===== config.mk =====
export PLATFORM = ihp-sg13g2
export DESIGN_NAME = uart_word_link
export DESIGN_NICKNAME = d
export VERILOG_FILES = /design/src/rtl/uart_word_link_pkg.sv /design/src/rtl/uart_rx_byte.sv /design/src/rtl/uart_word_link.sv
export SDC_FILE = /design/constraint.sdc
export NUM_CORES = 1
export LEC_CHECK = 0
export ABC_CLOCK_PERIOD_IN_PS = 2500
export BUFFER_PORTS_ARGS = -buffer_cell sg13g2_buf_4
export CORE_ASPECT_RATIO = 0.7
export CORE_MARGIN = 20
export CORE_UTILIZATION = 50
export DETAILED_ROUTE_END_ITERATION = 16
export PLACE_DENSITY_LB_ADDON = 0.12
export SYNTH_ARGS = -nofsm -noshare
export SYNTH_HDL_FRONTEND = slang
export SYNTH_SLANG_ARGS = --single-unit

===== constraint.sdc =====
create_clock -name CLK -period 2.5 [get_ports CLK]
set_input_delay 0.625 -clock CLK [delete_from_list [all_inputs] [get_ports CLK]]
set_output_delay 0.625 -clock CLK [all_outputs]
set_load 0.005 [all_outputs]

===== src/rtl/uart_word_link_pkg.sv =====
// Shared constants, baud divider derivation and FSM state types for the UART word link.
package uart_word_link_pkg;

  localparam int FRAME_BITS = 11;
  localparam int WORD_BYTES = 4;

  typedef enum logic [2:0] {
    TX_IDLE,
    TX_START,
    TX_DATA,
    TX_PARITY,
    TX_STOP,
    TX_DONE
  } tx_state_t;

  typedef enum logic [2:0] {
    RX_IDLE,
    RX_START,
    RX_DATA,
    RX_PARITY,
    RX_STOP
  } rx_state_t;

  function automatic int calc_div(input int clk_hz, input int baud);
    return clk_hz / baud;
  endfunction

  function automatic logic parity_bit(input logic [7:0] data, input logic odd);
    return (^data) ^ odd;
  endfunction

endpackage


===== src/rtl/uart_rx_byte.sv =====
// UART byte deframer: Rx synchronizer, mid-bit sampling and parity check.
module uart_rx_byte
  import uart_word_link_pkg::*;
#(
  parameter int DIV        = 434,
  parameter bit PARITY_ODD = 1'b0
) (
  input  logic       clk,
  input  logic       clr,
  input  logic       rx,
  output logic       byte_ok,
  output logic [7:0] byte_data,
  output logic       parity_bad
);

  localparam int CNT_W = (DIV > 1) ? $clog2(DIV) : 1;
  localparam logic [CNT_W-1:0] LAST_TICK = CNT_W'(DIV - 1);
  localparam logic [CNT_W-1:0] HALF_LAST = CNT_W'(DIV / 2 - 1);

  logic             sync1, sync2, sync_prev;
  rx_state_t        state, state_next;
  logic [CNT_W-1:0] cnt;
  logic [2:0]       bit_idx;
  logic [7:0]       shreg;
  logic             par_sample;
  logic             sample;

  always_ff @(posedge clk) begin
    if (clr) begin
      sync1     <= 1'b1;
      sync2     <= 1'b1;
      sync_prev <= 1'b1;
    end else begin
      sync1     <= rx;
      sync2     <= sync1;
      sync_prev <= sync2;
    end
  end

  assign sample = (cnt == LAST_TICK);

  // Start is re-checked half a bit after the falling edge so short glitches are dropped.
  always_comb begin
    state_next = state;
    byte_ok    = 1'b0;
    case (state)
      RX_IDLE:   if (sync_prev && !sync2) state_next = RX_START;
      RX_START:  if (cnt == HALF_LAST) state_next = sync2 ? RX_IDLE : RX_DATA;
      RX_DATA:   if (sample && bit_idx == 3'd7) state_next = RX_PARITY;
      RX_PARITY: if (sample) state_next = RX_STOP;
      RX_STOP: begin
        if (sample) begin
          state_next = RX_IDLE;
          byte_ok    = sync2;
        end
      end
      default:   state_next = RX_IDLE;
    endcase
  end

  assign byte_data  = shreg;
  assign parity_bad = parity_bit(shreg, PARITY_ODD) != par_sample;

  always_ff @(posedge clk) begin
    if (clr) begin
      state      <= RX_IDLE;
      cnt        <= '0;
      bit_idx    <= '0;
      shreg      <= '0;
      par_sample <= 1'b0;
    end else begin
      state <= state_next;
      if (state == RX_IDLE || state != state_next || sample) begin
        cnt <= '0;
      end else begin
        cnt <= cnt + 1'b1;
      end
      if (state == RX_IDLE) begin
        bit_idx <= '0;
      end
      if (state == RX_DATA && sample) begin
        shreg   <= {sync2, shreg[7:1]};
        bit_idx <= bit_idx + 1'b1;
      end
      if (state == RX_PARITY && sample) begin
        par_sample <= sync2;
      end
    end
  end

endmodule


===== src/rtl/uart_word_link.sv =====
// UART word link: sends one 32-bit word as four framed bytes per CLR pulse and
// reassembles received bytes into 32-bit words; also exports the bit-rate clock.
module uart_word_link
  import uart_word_link_pkg::*;
#(
  parameter int CLK_HZ     = 50_000_000,
  parameter int BAUD       = 115200,
  parameter bit PARITY_ODD = 1'b0
) (
  input  logic        CLK,
  input  logic        CLR,
  input  logic        CLR_Rec,
  input  logic [31:0] Data_Tx,
  input  logic        Rx,
  output logic        Tx,
  output logic        CLK_B,
  output logic [7:0]  Data_Rx,
  output logic        Data_Ready,
  output logic        parity_err,
  output logic [31:0] Final_Data,
  output logic        Final_Data_Ready
);

  localparam int DIV   = calc_div(CLK_HZ, BAUD);
  localparam int CNT_W = (DIV > 1) ? $clog2(DIV) : 1;
  localparam logic [CNT_W-1:0] LAST_TICK = CNT_W'(DIV - 1);
  localparam logic [CNT_W-1:0] HALF_TICK = CNT_W'(DIV / 2);
  localparam logic [1:0]       LAST_BYTE = 2'(WORD_BYTES - 1);

  logic [CNT_W-1:0] baud_cnt;

  always_ff @(posedge CLK) begin
    if (CLR || baud_cnt == LAST_TICK) begin
      baud_cnt <= '0;
    end else begin
      baud_cnt <= baud_cnt + 1'b1;
    end
  end

  assign CLK_B = (baud_cnt >= HALF_TICK);

  tx_state_t        tx_state, tx_next;
  logic [CNT_W-1:0] tx_tick;
  logic [2:0]       tx_bit;
  logic [1:0]       tx_byte;
  logic [31:0]      tx_word;
  logic [7:0]       tx_cur;
  logic             bit_end;

  assign bit_end = (tx_tick == LAST_TICK);
  assign tx_cur  = tx_word[31:24];

  // IDLE is only ever seen right after reset, so leaving it is the one-shot word load.
  always_comb begin
    tx_next = tx_state;
    Tx      = 1'b1;
    case (tx_state)
      TX_IDLE:  tx_next = TX_START;
      TX_START: begin
        Tx = 1'b0;
        if (bit_end) tx_next = TX_DATA;
      end
      TX_DATA: begin
        Tx = tx_cur[tx_bit];
        if (bit_end && tx_bit == 3'd7) tx_next = TX_PARITY;
      end
      TX_PARITY: begin
        Tx = parity_bit(tx_cur, PARITY_ODD);
        if (bit_end) tx_next = TX_STOP;
      end
      TX_STOP:  if (bit_end) tx_next = (tx_byte == LAST_BYTE) ? TX_DONE : TX_START;
      TX_DONE:  tx_next = TX_DONE;
      default:  tx_next = TX_IDLE;
    endcase
  end

  always_ff @(posedge CLK) begin
    if (CLR) begin
      tx_state <= TX_IDLE;
      tx_tick  <= '0;
      tx_bit   <= '0;
      tx_byte  <= '0;
      tx_word  <= '0;
    end else begin
      tx_state <= tx_next;
      if (tx_state == TX_IDLE) begin
        tx_word <= Data_Tx;
        tx_tick <= '0;
        tx_bit  <= '0;
        tx_byte <= '0;
      end else if (tx_state != TX_DONE) begin
        tx_tick <= bit_end ? '0 : tx_tick + 1'b1;
        if (bit_end && tx_state == TX_DATA) tx_bit <= tx_bit + 1'b1;
        if (bit_end && tx_state == TX_STOP) begin
          tx_byte <= tx_byte + 1'b1;
          tx_word <= {tx_word[23:0], 8'h00};
        end
      end
    end
  end

  logic        rx_clr;
  logic        byte_ok;
  logic [7:0]  byte_data;
  logic        parity_bad;
  logic [1:0]  byte_cnt;
  logic [31:0] staging;

  assign rx_clr = CLR | CLR_Rec;

  uart_rx_byte #(
    .DIV       (DIV),
    .PARITY_ODD(PARITY_ODD)
  ) u_rx (
    .clk       (CLK),
    .clr       (rx_clr),
    .rx        (Rx),
    .byte_ok   (byte_ok),
    .byte_data (byte_data),
    .parity_bad(parity_bad)
  );

  // Word assembly shares the byte strobe so both ready pulses land in the same cycle.
  always_ff @(posedge CLK) begin
    if (rx_clr) begin
      Data_Rx          <= '0;
      parity_err       <= 1'b0;
      Data_Ready       <= 1'b0;
      Final_Data       <= '0;
      Final_Data_Ready <= 1'b0;
      byte_cnt         <= '0;
      staging          <= '0;
    end else begin
      Data_Ready       <= byte_ok;
      Final_Data_Ready <= byte_ok && (byte_cnt == LAST_BYTE);
      if (byte_ok) begin
        Data_Rx    <= byte_data;
        parity_err <= parity_bad;
        staging    <= {staging[23:0], byte_data};
        byte_cnt   <= byte_cnt + 1'b1;
        if (byte_cnt == LAST_BYTE) begin
          Final_Data <= {staging[23:0], byte_data};
        end
      end
    end
  end

endmodule


==> reports/qor.txt, run 1 <==
status: finished, violations left
failing checks: fanout limit
diode count: 0
post-DP HPWL: 17,830 um
Top Ports: 81
die span in y: 173.7 um
period utilization: 76.25%
die area: 40,140 um^2
Initial Util: 52.16%
share of cells above drive strength 1: 13.60%
R2R cell count: 8
cell depth of the worst hold path: 1
synthesis warning total: 1
Critical Path AT: 1.28 ns
Hold Path Class: reg2reg
vias in the first global route: 6,007
H-tree levels: 5
area leader, netlist: dfrbpq_1
Worst-path clk slew: 0.03 ns
leakage power: 0.6143 uW
min Tclk post-route: 1.906 ns
Core Footprint: 24,490 um^2
crit path from: tx_bit[0]
routability cong.: 0.4904
sequential element share of the synthesized area: 55.99%
Metal2 WL: 13,000 um
final hold vios: 0
max-fanout violation count: 1
first-pass GRT wire length: 38,550 um
Crit. End Element: output pin
synthesized flop and latch total: 146
worst hold slack: 0.2668 ns
Num CTS Buffers: 49
RSZ-0062 raised after global routing: false
Worst-Skew Late Latency: 0.36 ns
DRC viols: 0
largest net degree at the start of global routing: 17
Synth Flop Type: dfrbpq_1
WL Metal3: 10,270 um
Syn Inst Count: 751
Synth top cells by count: nand2_1, dfrbpq_1, a21oi_1
Worst Tran Pin Value: 0.5593 ns
via count: 5,700
Max-cap violations: 0
hold buffer count at cts: 0
Metal4 wire len: 301 um
Final Setup Violations: 0
Final Skew: 0.006286 ns
largest buffer count on any clock path: 3
Synth top area share: 55.99%
post-CTS setup buffer count: 0
global route overflow: 0
Nets: 1,046
crit-path max FO: 5
root buf cell: buf_8
die extent in x: 231.1 um
post-synth cell types: 37
final setup TNS: 0 ns
top post-synthesis cells by area: dfrbpq_1, nand2_1, a21oi_1
P&R area growth vs syn: 27.81%
Via density: 5.577
Post-Synthesis Cell Area: 12,780 um^2
initial antenna violation count: 0
PostCTS Resize Cnt: 0
# Taps: 0
Slew headroom: 77.70%
Slew Limit Fails: 0
port bufs: 80
DR pass1 iterations: 4
Setup crit start kind: flip-flop
Final ANT Viol Nets: 0
hold path startpoint: u_rx.sync1
reg-to-reg startpoint: tx_tick[4]
Fmax: 524.6 MHz
Crit Path Class: reg2out
post-synthesis average cell area: 17.01 um^2
Pwr Density: 376.8 nW/um^2
clk sinks: 146
WL/cell: 23.07 um
Rows: 34
final WL: 23,580 um
DR iter-0 viols: 220
Crit path required time: 1.88 ns
GRT Total Usage: 7.930%
peak supply drop: 0.008243 V
CTS tree: done
count leader, synth: nand2_1
==> sequential cells by signal, summed over array words and instances (netlist names) <==
signal            count
tx_tick               9
Data_Rx               7
staging              17
tx_word              32
u_rx.bit_idx          3
tx_bit                3
u_rx.cnt              9
Data_Ready            1
Final_Data_Ready      1
tx_state              3
u_rx.sync1            1
baud_cnt              9
tx_byte               2
u_rx.par_sample       1
u_rx.sync2            1
parity_err            1
u_rx.byte_data        8
byte_cnt              2
Final_Data           32
u_rx.sync_prev        1
u_rx.state            3
==> kinds of logic (layout without fill, tap and decap cells) <==
family / count (synthesis) / count (layout) / share of synthesized area [%]
xor+xnor: 45 / 45 / 5.113
simple gates: 323 / 323 / 21.36
other cells: 1 / 146 / 0.05681
buf+inv: 83 / 209 / 5.511
mux: 4 / 4 / 0.8806
flops: 146 / 146 / 55.99
compound gates: 149 / 149 / 11.09
==> worst paths after layout <==
| check | endpoint | slack (ns) |
|---|---|---|
| min | u_rx.sync2 | 0.27 |
| max | Tx | 0.59 |
| min reg2reg | u_rx.sync2 | 0.27 |
| max reg2reg | tx_word[12] | 0.78 |
==> final cells by class <==
class | count | area (um^2)
fill | 1187 | 8163
sequential | 146 | 7152
multi-input combinational | 521 | 4912
timing repair buffer | 137 | 1575
clock buffer | 49 | 1504
tie | 146 | 1060
clock inverter | 14 | 76.20
inverter | 9 | 48.99
==> per-layer routing <==
layer	global-route usage, %	up-vias	part of all wire, %
Metal2	20.08	2563	55
Metal5	0	-	0.038
Metal3	12.49	85	44
Metal4	0	4	1.3
Metal1	-	3048	-
==> per-stage QoR <==
stage                     std cells  setup WS, ns  utilization [%]  power (uW)  area (um^2)
after global placement          959        0.8091            60.22        3414        14750
after detailed placement        959        0.7269            60.22        3419        14750
after CTS                      1022        0.5563            66.67        6173        16330
after global routing           1022        0.4855            66.67        6313        16330
final                          1022        0.5936            66.67        6152        16330
after floorplan                 896         1.051                -        3354        13830
==> critical path: stages (launching register included) <==
cell and delay (ns):
dfrbpq_1 0.27, mux4_1 0.27, mux2_1 0.12, nor3_1 0.09, o21ai_1 0.09, buf_4 0.09
==> cells in the final DEF, fill, tap and decap left out, types with 4 or more instances in the layout <==
cell type | netlist | routed
a21oi_1 | 108 | 108
a22oi_1 | 26 | 26
and2_1 | 9 | 9
and4_1 | 4 | 4
buf_1 | 48 | 57
buf_16 | 0 | 16
buf_4 | 5 | 80
buf_8 | 3 | 33
dfrbpq_1 | 146 | 146
inv_1 | 9 | 23
nand2_1 | 155 | 155
nand2b_1 | 6 | 6
nand3_1 | 44 | 44
nand3b_1 | 8 | 8
nand4_1 | 15 | 15
nor2_1 | 37 | 37
nor2b_1 | 5 | 5
nor3_1 | 19 | 19
nor4_1 | 4 | 4
o21ai_1 | 11 | 11
or2_1 | 6 | 6
tiehi | 1 | 146
xnor2_1 | 26 | 26
xor2_1 | 19 | 19
==> power breakdown <==
| group | switching [uW] | total [uW] | internal (uW) |
|---|---|---|---|
| clock network | 841 | 2750 | 1910 |
| registers | 22.1 | 3230 | 3210 |
| logic | 100 | 169 | 69.0 |
| total | 963 | 6150 | 5190 |
No activity file was read; power rests on OpenSTA's default activity.
==> inputs of run 2 (changes only) <==
Settings changed: ABC_CLOCK_PERIOD_IN_PS 2500 to 1700.
Clock period 2.5 ns to 1.7 ns, I/O delays scaled along.
==> reports/qor.txt, run 2 (synthesis gave the netlist of run 1 again) <==
max-fanout violation count: 1 (unchanged)
post-DP HPWL: 17,890 um (+0.34%)
DRC viols: 0 (unchanged)
diode count: 0 (unchanged)
min Tclk post-route: 1.657 ns
port bufs: 80 (unchanged)
Final Setup Violations: 0 (unchanged)
Top Ports: 81 (unchanged)
DP Worst Slack: 0.2288 ns (-0.4981 ns)
Setup crit start kind: flip-flop
leakage power: 0.6048 uW (-1.5%)
via count: 5,730 (+0.53%)
Final ANT Viol Nets: 0 (unchanged)
die span in y: 173.7 um (unchanged)
DR iter-0 viols: 168 (-24%)
Max-cap violations: 0 (unchanged)
WL Metal3: 9937 um (-3.3%)
Gate power share: 2.8% (about the same)
uppermost layer routed: Metal4
Rows: 34 (unchanged)
Num CTS Buffers: 49 (unchanged)
multi-input logic area: 4912 um^2 (unchanged)
vias in the first global route: 6,185 (+3.0%)
Metal4 wire len: 393 um (+31%)
dpl cells: 969 (+1.0%)
fin cells: 1,034 (+1.2%)
RSZ-0062 raised after global routing: true
Hold Path Class: in2reg
die area: 40,140 um^2 (unchanged)
Nets: 1,058 (+1.1%)
Pwr Density: 549.7 nW/um^2 (+46%)
crit-path max FO: 5 (unchanged)
final hold vios: 0 (unchanged)
Slew headroom: 86.34% (+8.6 points)
final worst setup slack: 0.04317 ns (-0.5505 ns)
# Taps: 0 (unchanged)
routability cong.: 0.4907 (about the same)
GRT Total Usage: 7.899% (-0.031 points)
Crit. End Element: output pin
final WL: 23,410 um (-0.72%)
clk sinks: 146 (unchanged)
global route overflow: 0 (unchanged)
Worst-path clk slew: 0.02 ns (about the same)
Crit path required time: 1.27 ns (-0.61 ns)
Final Power: 9038 uW (+47%)
peak supply drop: 0.006700 V (-19%)
die extent in x: 231.1 um (unchanged)
FF-to-FF End: Final_Data[29]
area taken by flip-flops and latches: 7169 um^2 (+0.23%)
most common cell after layout, fill and taps aside: nand2_1
Worst-Skew Late Latency: 0.36 ns (about the same)
Initial Util: 52.16% (unchanged)
cell depth of the worst hold path: 2 (+1)
hold path startpoint: Rx
R2R cell count: 8 (unchanged)
Clock Power Share: 44.6% (-0.2 points)
largest net degree at the start of global routing: 17 (unchanged)
root buf cell: buf_8
P_int: 7636 uW (+47%)
share of cells above drive strength 1: 14.89% (+1.3 points)
Switching Power: 1401 uW (+45%)
Core Footprint: 24,490 um^2 (unchanged)
initial antenna violation count: 0 (unchanged)
worst hold slack: 0.2185 ns (-0.04830 ns)
Crit Path Class: reg2out
Hold EP: u_rx.sync1
reg-to-reg startpoint: u_rx.sync2
largest buffer count on any clock path: 3 (unchanged)
Reg power frac: 52.6% (about the same)
DR pass1 iterations: 4 (unchanged)
Fmax: 603.6 MHz
WL/cell: 22.64 um (-1.9%)
failing checks: fanout limit
H-tree levels: 5 (unchanged)
Worst Tran Pin Value: 0.3425 ns (-0.2167 ns)
switching share of total power: 15.50% (-0.16 points)
CTS tree: done
period utilization: 97.46%
largest registers: Final_Data (32), tx_word (32), staging (17)
status: finished, violations left
Critical Path AT: 1.23 ns (-0.05 ns)
first-pass GRT wire length: 38,650 um (+0.26%)
Metal2 WL: 13,080 um (+0.62%)
Via density: 5.542 (-0.64%)
r2r setup slk: 0.21 ns (-0.57 ns)
P&R area growth vs syn: 28.70%
Slew Limit Fails: 0 (unchanged)
most frequent cells in the layout: nand2_1, tiehi, dfrbpq_1, a21oi_1, buf_4
Filler Cells Inserted: 1,190 (+0.25%)
Final Skew: 0.006932 ns (+0.0006459 ns)
-- run 2: cell types whose count changed in the layout (fill, tap and decap cells not counted), sizes merged --
cell	delta
buf	+12
-- run 2: power by group through the flow --
stage	Sequential [uW]	Combinational (uW)	Clock [uW]
2_1_floorplan	4770	163	0
3_3_place_gp	4790	236	0
3_5_place_dp	4790	240	0
4_1_cts	4750	242	4070
5_1_grt	4760	283	4240
6_report	4750	249	4030
-- run 2: final cells by class --
cell class,count,share of cell area (%)
clock inverter,14,0.4635
inverter,9,0.2979
timing repair buffer,149,10.17
multi-input combinational,521,29.87
sequential,146,43.60
tie,146,6.444
clock buffer,49,9.148
-- run 2: stage by stage --
| stage | area [um^2] | setup TNS [ns] | utilization [%] |
|---|---|---|---|
| global placement | 14830 | 0 | 60.56 |
| finish | 16440 | 0 | 67.14 |
| floorplan | 13830 | 0 | - |
| CTS | 16420 | 0 | 67.04 |
| detailed placement | 14830 | 0 | 60.56 |
| global route | 16440 | -0.04773 | 67.14 |
-- run 2: timing repair --
item / 4_1_cts / 5_1_grt
setup buffers: 0 / 2
setup endpoints to repair: 1 / 1
pin swaps: 1 / 7
hold buffers: 0 / 0
resized for setup: 4 / 5
-- run 2: worst max path at each step --
stage	startpoint	to	depth (start not counted)	slack [ns]
2_1_floorplan	tx_bit[0]	Tx	5	0.45
3_3_place_gp	u_rx.sync2	Final_Data[24]	8	0.30
3_5_place_dp	u_rx.sync2	Final_Data[29]	8	0.23
4_1_cts	tx_bit[0]	Tx	5	0.008
5_1_grt	tx_word[26]	Tx	6	-0.05
6_report	tx_bit[0]	Tx	5	0.04
-- run 2: per-layer routing --
layer / vias up / GRT usage [%]
Metal4: 0 / 0
Metal3: 95 / 12.40
Metal1: 3060 / -
Metal2: 2575 / 20.05
Metal5: - / 0
-- run 2: critical path: stages (launching register included) --
cell	delay [ns]
dfrbpq_2	0.23
mux4_1	0.25
mux2_1	0.12
nor3_1	0.10
o21ai_1	0.09
buf_4	0.08
==> inputs of run 3 (changes only) <==
Settings changed: CORE_ASPECT_RATIO 0.7 to default.
==> reports/qor.txt, run 3 (synthesis gave the netlist of run 1 again) <==
status: finished, violations left
failing checks: fanout limit
final hold vios: 0 (unchanged)
Fmax: 599.1 MHz (-0.74%)
first-pass GRT wire length: 37,090 um (-4.0%)
Final Skew: 0.006357 ns (-0.0005751 ns)
P&R area growth vs syn: 28.83% (about the same)
CTS tree: done
Crit. End Element: output pin
H-tree levels: 5 (unchanged)
period utilization: 98.19% (+0.73 points)
post-DP HPWL: 17,290 um (-3.4%)
root buf cell: buf_8
max-fanout violation count: 1 (unchanged)
DR pass1 iterations: 5 (+1)
leakage power: 0.6277 uW (+3.8%)
routability cong.: 0.5258 (+7.2%)
Max-cap violations: 0 (unchanged)
RSZ-0062 raised after global routing: true
most frequent cells in the layout: nand2_1, tiehi, dfrbpq_1, a21oi_1, buf_4
GRT Total Usage: 7.909% (+0.010 points)
die area: 39,940 um^2 (-0.51%)
Via density: 5.519 (-0.40%)
port bufs: 80 (unchanged)
Core Footprint: 24,700 um^2 (+0.84%)
Initial Util: 51.73% (-0.44 points)
# Taps: 0 (unchanged)
min Tclk post-route: 1.669 ns (+0.01236 ns)
via count: 5,674 (-0.98%)
Rows: 41 (+21%)
reg-to-reg startpoint: tx_tick[4]
Nets: 1,052 (-0.57%)
Worst-path clk slew: 0.03 ns (about the same)
Top Ports: 81 (unchanged)
WL/cell: 22.34 um (-1.3%)
Worst Tran Pin Value: 0.4098 ns (+0.06727 ns)
Final ANT Viol Nets: 0 (unchanged)
Crit path required time: 1.27 ns (about the same)
Hold Path Class: in2reg
final WL: 22,970 um (-1.9%)
largest registers: Final_Data (32), tx_word (32), staging (17)
Slew headroom: 83.66% (-2.7 points)
largest net degree at the start of global routing: 17 (unchanged)
Critical Path AT: 1.24 ns (about the same)
Setup crit start kind: flip-flop
Worst-Skew Late Latency: 0.37 ns (about the same)
most common cell after layout, fill and taps aside: nand2_1
vias in the first global route: 5,784 (-6.5%)
crit path from: tx_word[31]
largest buffer count on any clock path: 3 (unchanged)
initial antenna violation count: 0 (unchanged)
die span in y: 199.8 um (+15%)
Final Setup Violations: 0 (unchanged)
DRC viols: 0 (unchanged)
diode count: 0 (unchanged)
DR iter-0 viols: 318 (+89%)
share of cells above drive strength 1: 15.27% (+0.38 points)
crit-path max FO: 3 (-2)
Slew Limit Fails: 0 (unchanged)
worst hold slack: 0.2014 ns (-0.01713 ns)
Crit Path Class: reg2out
hold path startpoint: CLR
Pwr Density: 549.2 nW/um^2 (about the same)
clk sinks: 146 (unchanged)
global route overflow: 0 (unchanged)
Num CTS Buffers: 49 (unchanged)
die extent in x: 199.8 um (-14%)
final setup TNS: 0 ns (unchanged)
peak supply drop: 0.008138 V (+21%)
## run 3: final timing paths
check	end	slack, ns	depth (start not counted)
setup / recovery	Tx	0.03	6
setup reg to reg	tx_word[5]	0.20	8
hold reg to reg	u_rx.sync2	0.27	1
hold / removal	baud_cnt[0]	0.20	2
## run 3: layout make-up
type	instances	area, um^2
Tie cell	146	1060
Inverter	9	48.99
Sequential cell	146	7169
Clock inverter	14	76.20
Fill cell	1158	8239
Clock buffer	49	1504
Timing Repair Buffer	143	1682
Multi-Input combinational cell	521	4919
## run 3: timing repair
action                                 4_1_cts  5_1_grt
endpoints found under the hold margin        0        0
setup endpoints to repair                    1        1
setup buffers                                3        0
hold buffers                                 0        0
resized for setup                            9        1
pin swaps                                    7        1
## run 3: per-stage QoR
step	cells	setup WS, ns	cell area (um^2)	power (uW)	utilization [%]
after global placement	962	0.2740	14830	5017	60.06
after floorplan	896	0.4505	13830	4933	-
final	1028	0.03082	16460	9038	66.64
after CTS	1028	0.001145	16450	9077	66.61
after detailed placement	962	0.2191	14830	5024	60.06
after global routing	1028	-0.07761	16460	9294	66.64
## run 3: worst max-delay path: stages, from the launching register on
cell and delay, ns:
dfrbpq_2 0.19, xnor2_1 0.10, xnor2_1 0.12, xnor2_1 0.11, a21oi_1 0.08, o21ai_1 0.14, buf_4 0.13
## run 3: where the power goes
group | total (uW) | switching (uW) | internal, uW
Combinational | 249 | 146 | 103
Clock | 4040 | 1230 | 2810
Sequential | 4750 | 29.8 | 4720
Total | 9040 | 1400 | 7640
## run 3: per-layer routing
metal	vias up	wire, um	track usage, %
Metal1	3067	-	-
Metal2	2488	13090	21.02
Metal3	115	9331	11.53
Metal4	4	542	0.1679
Metal5	-	7	0
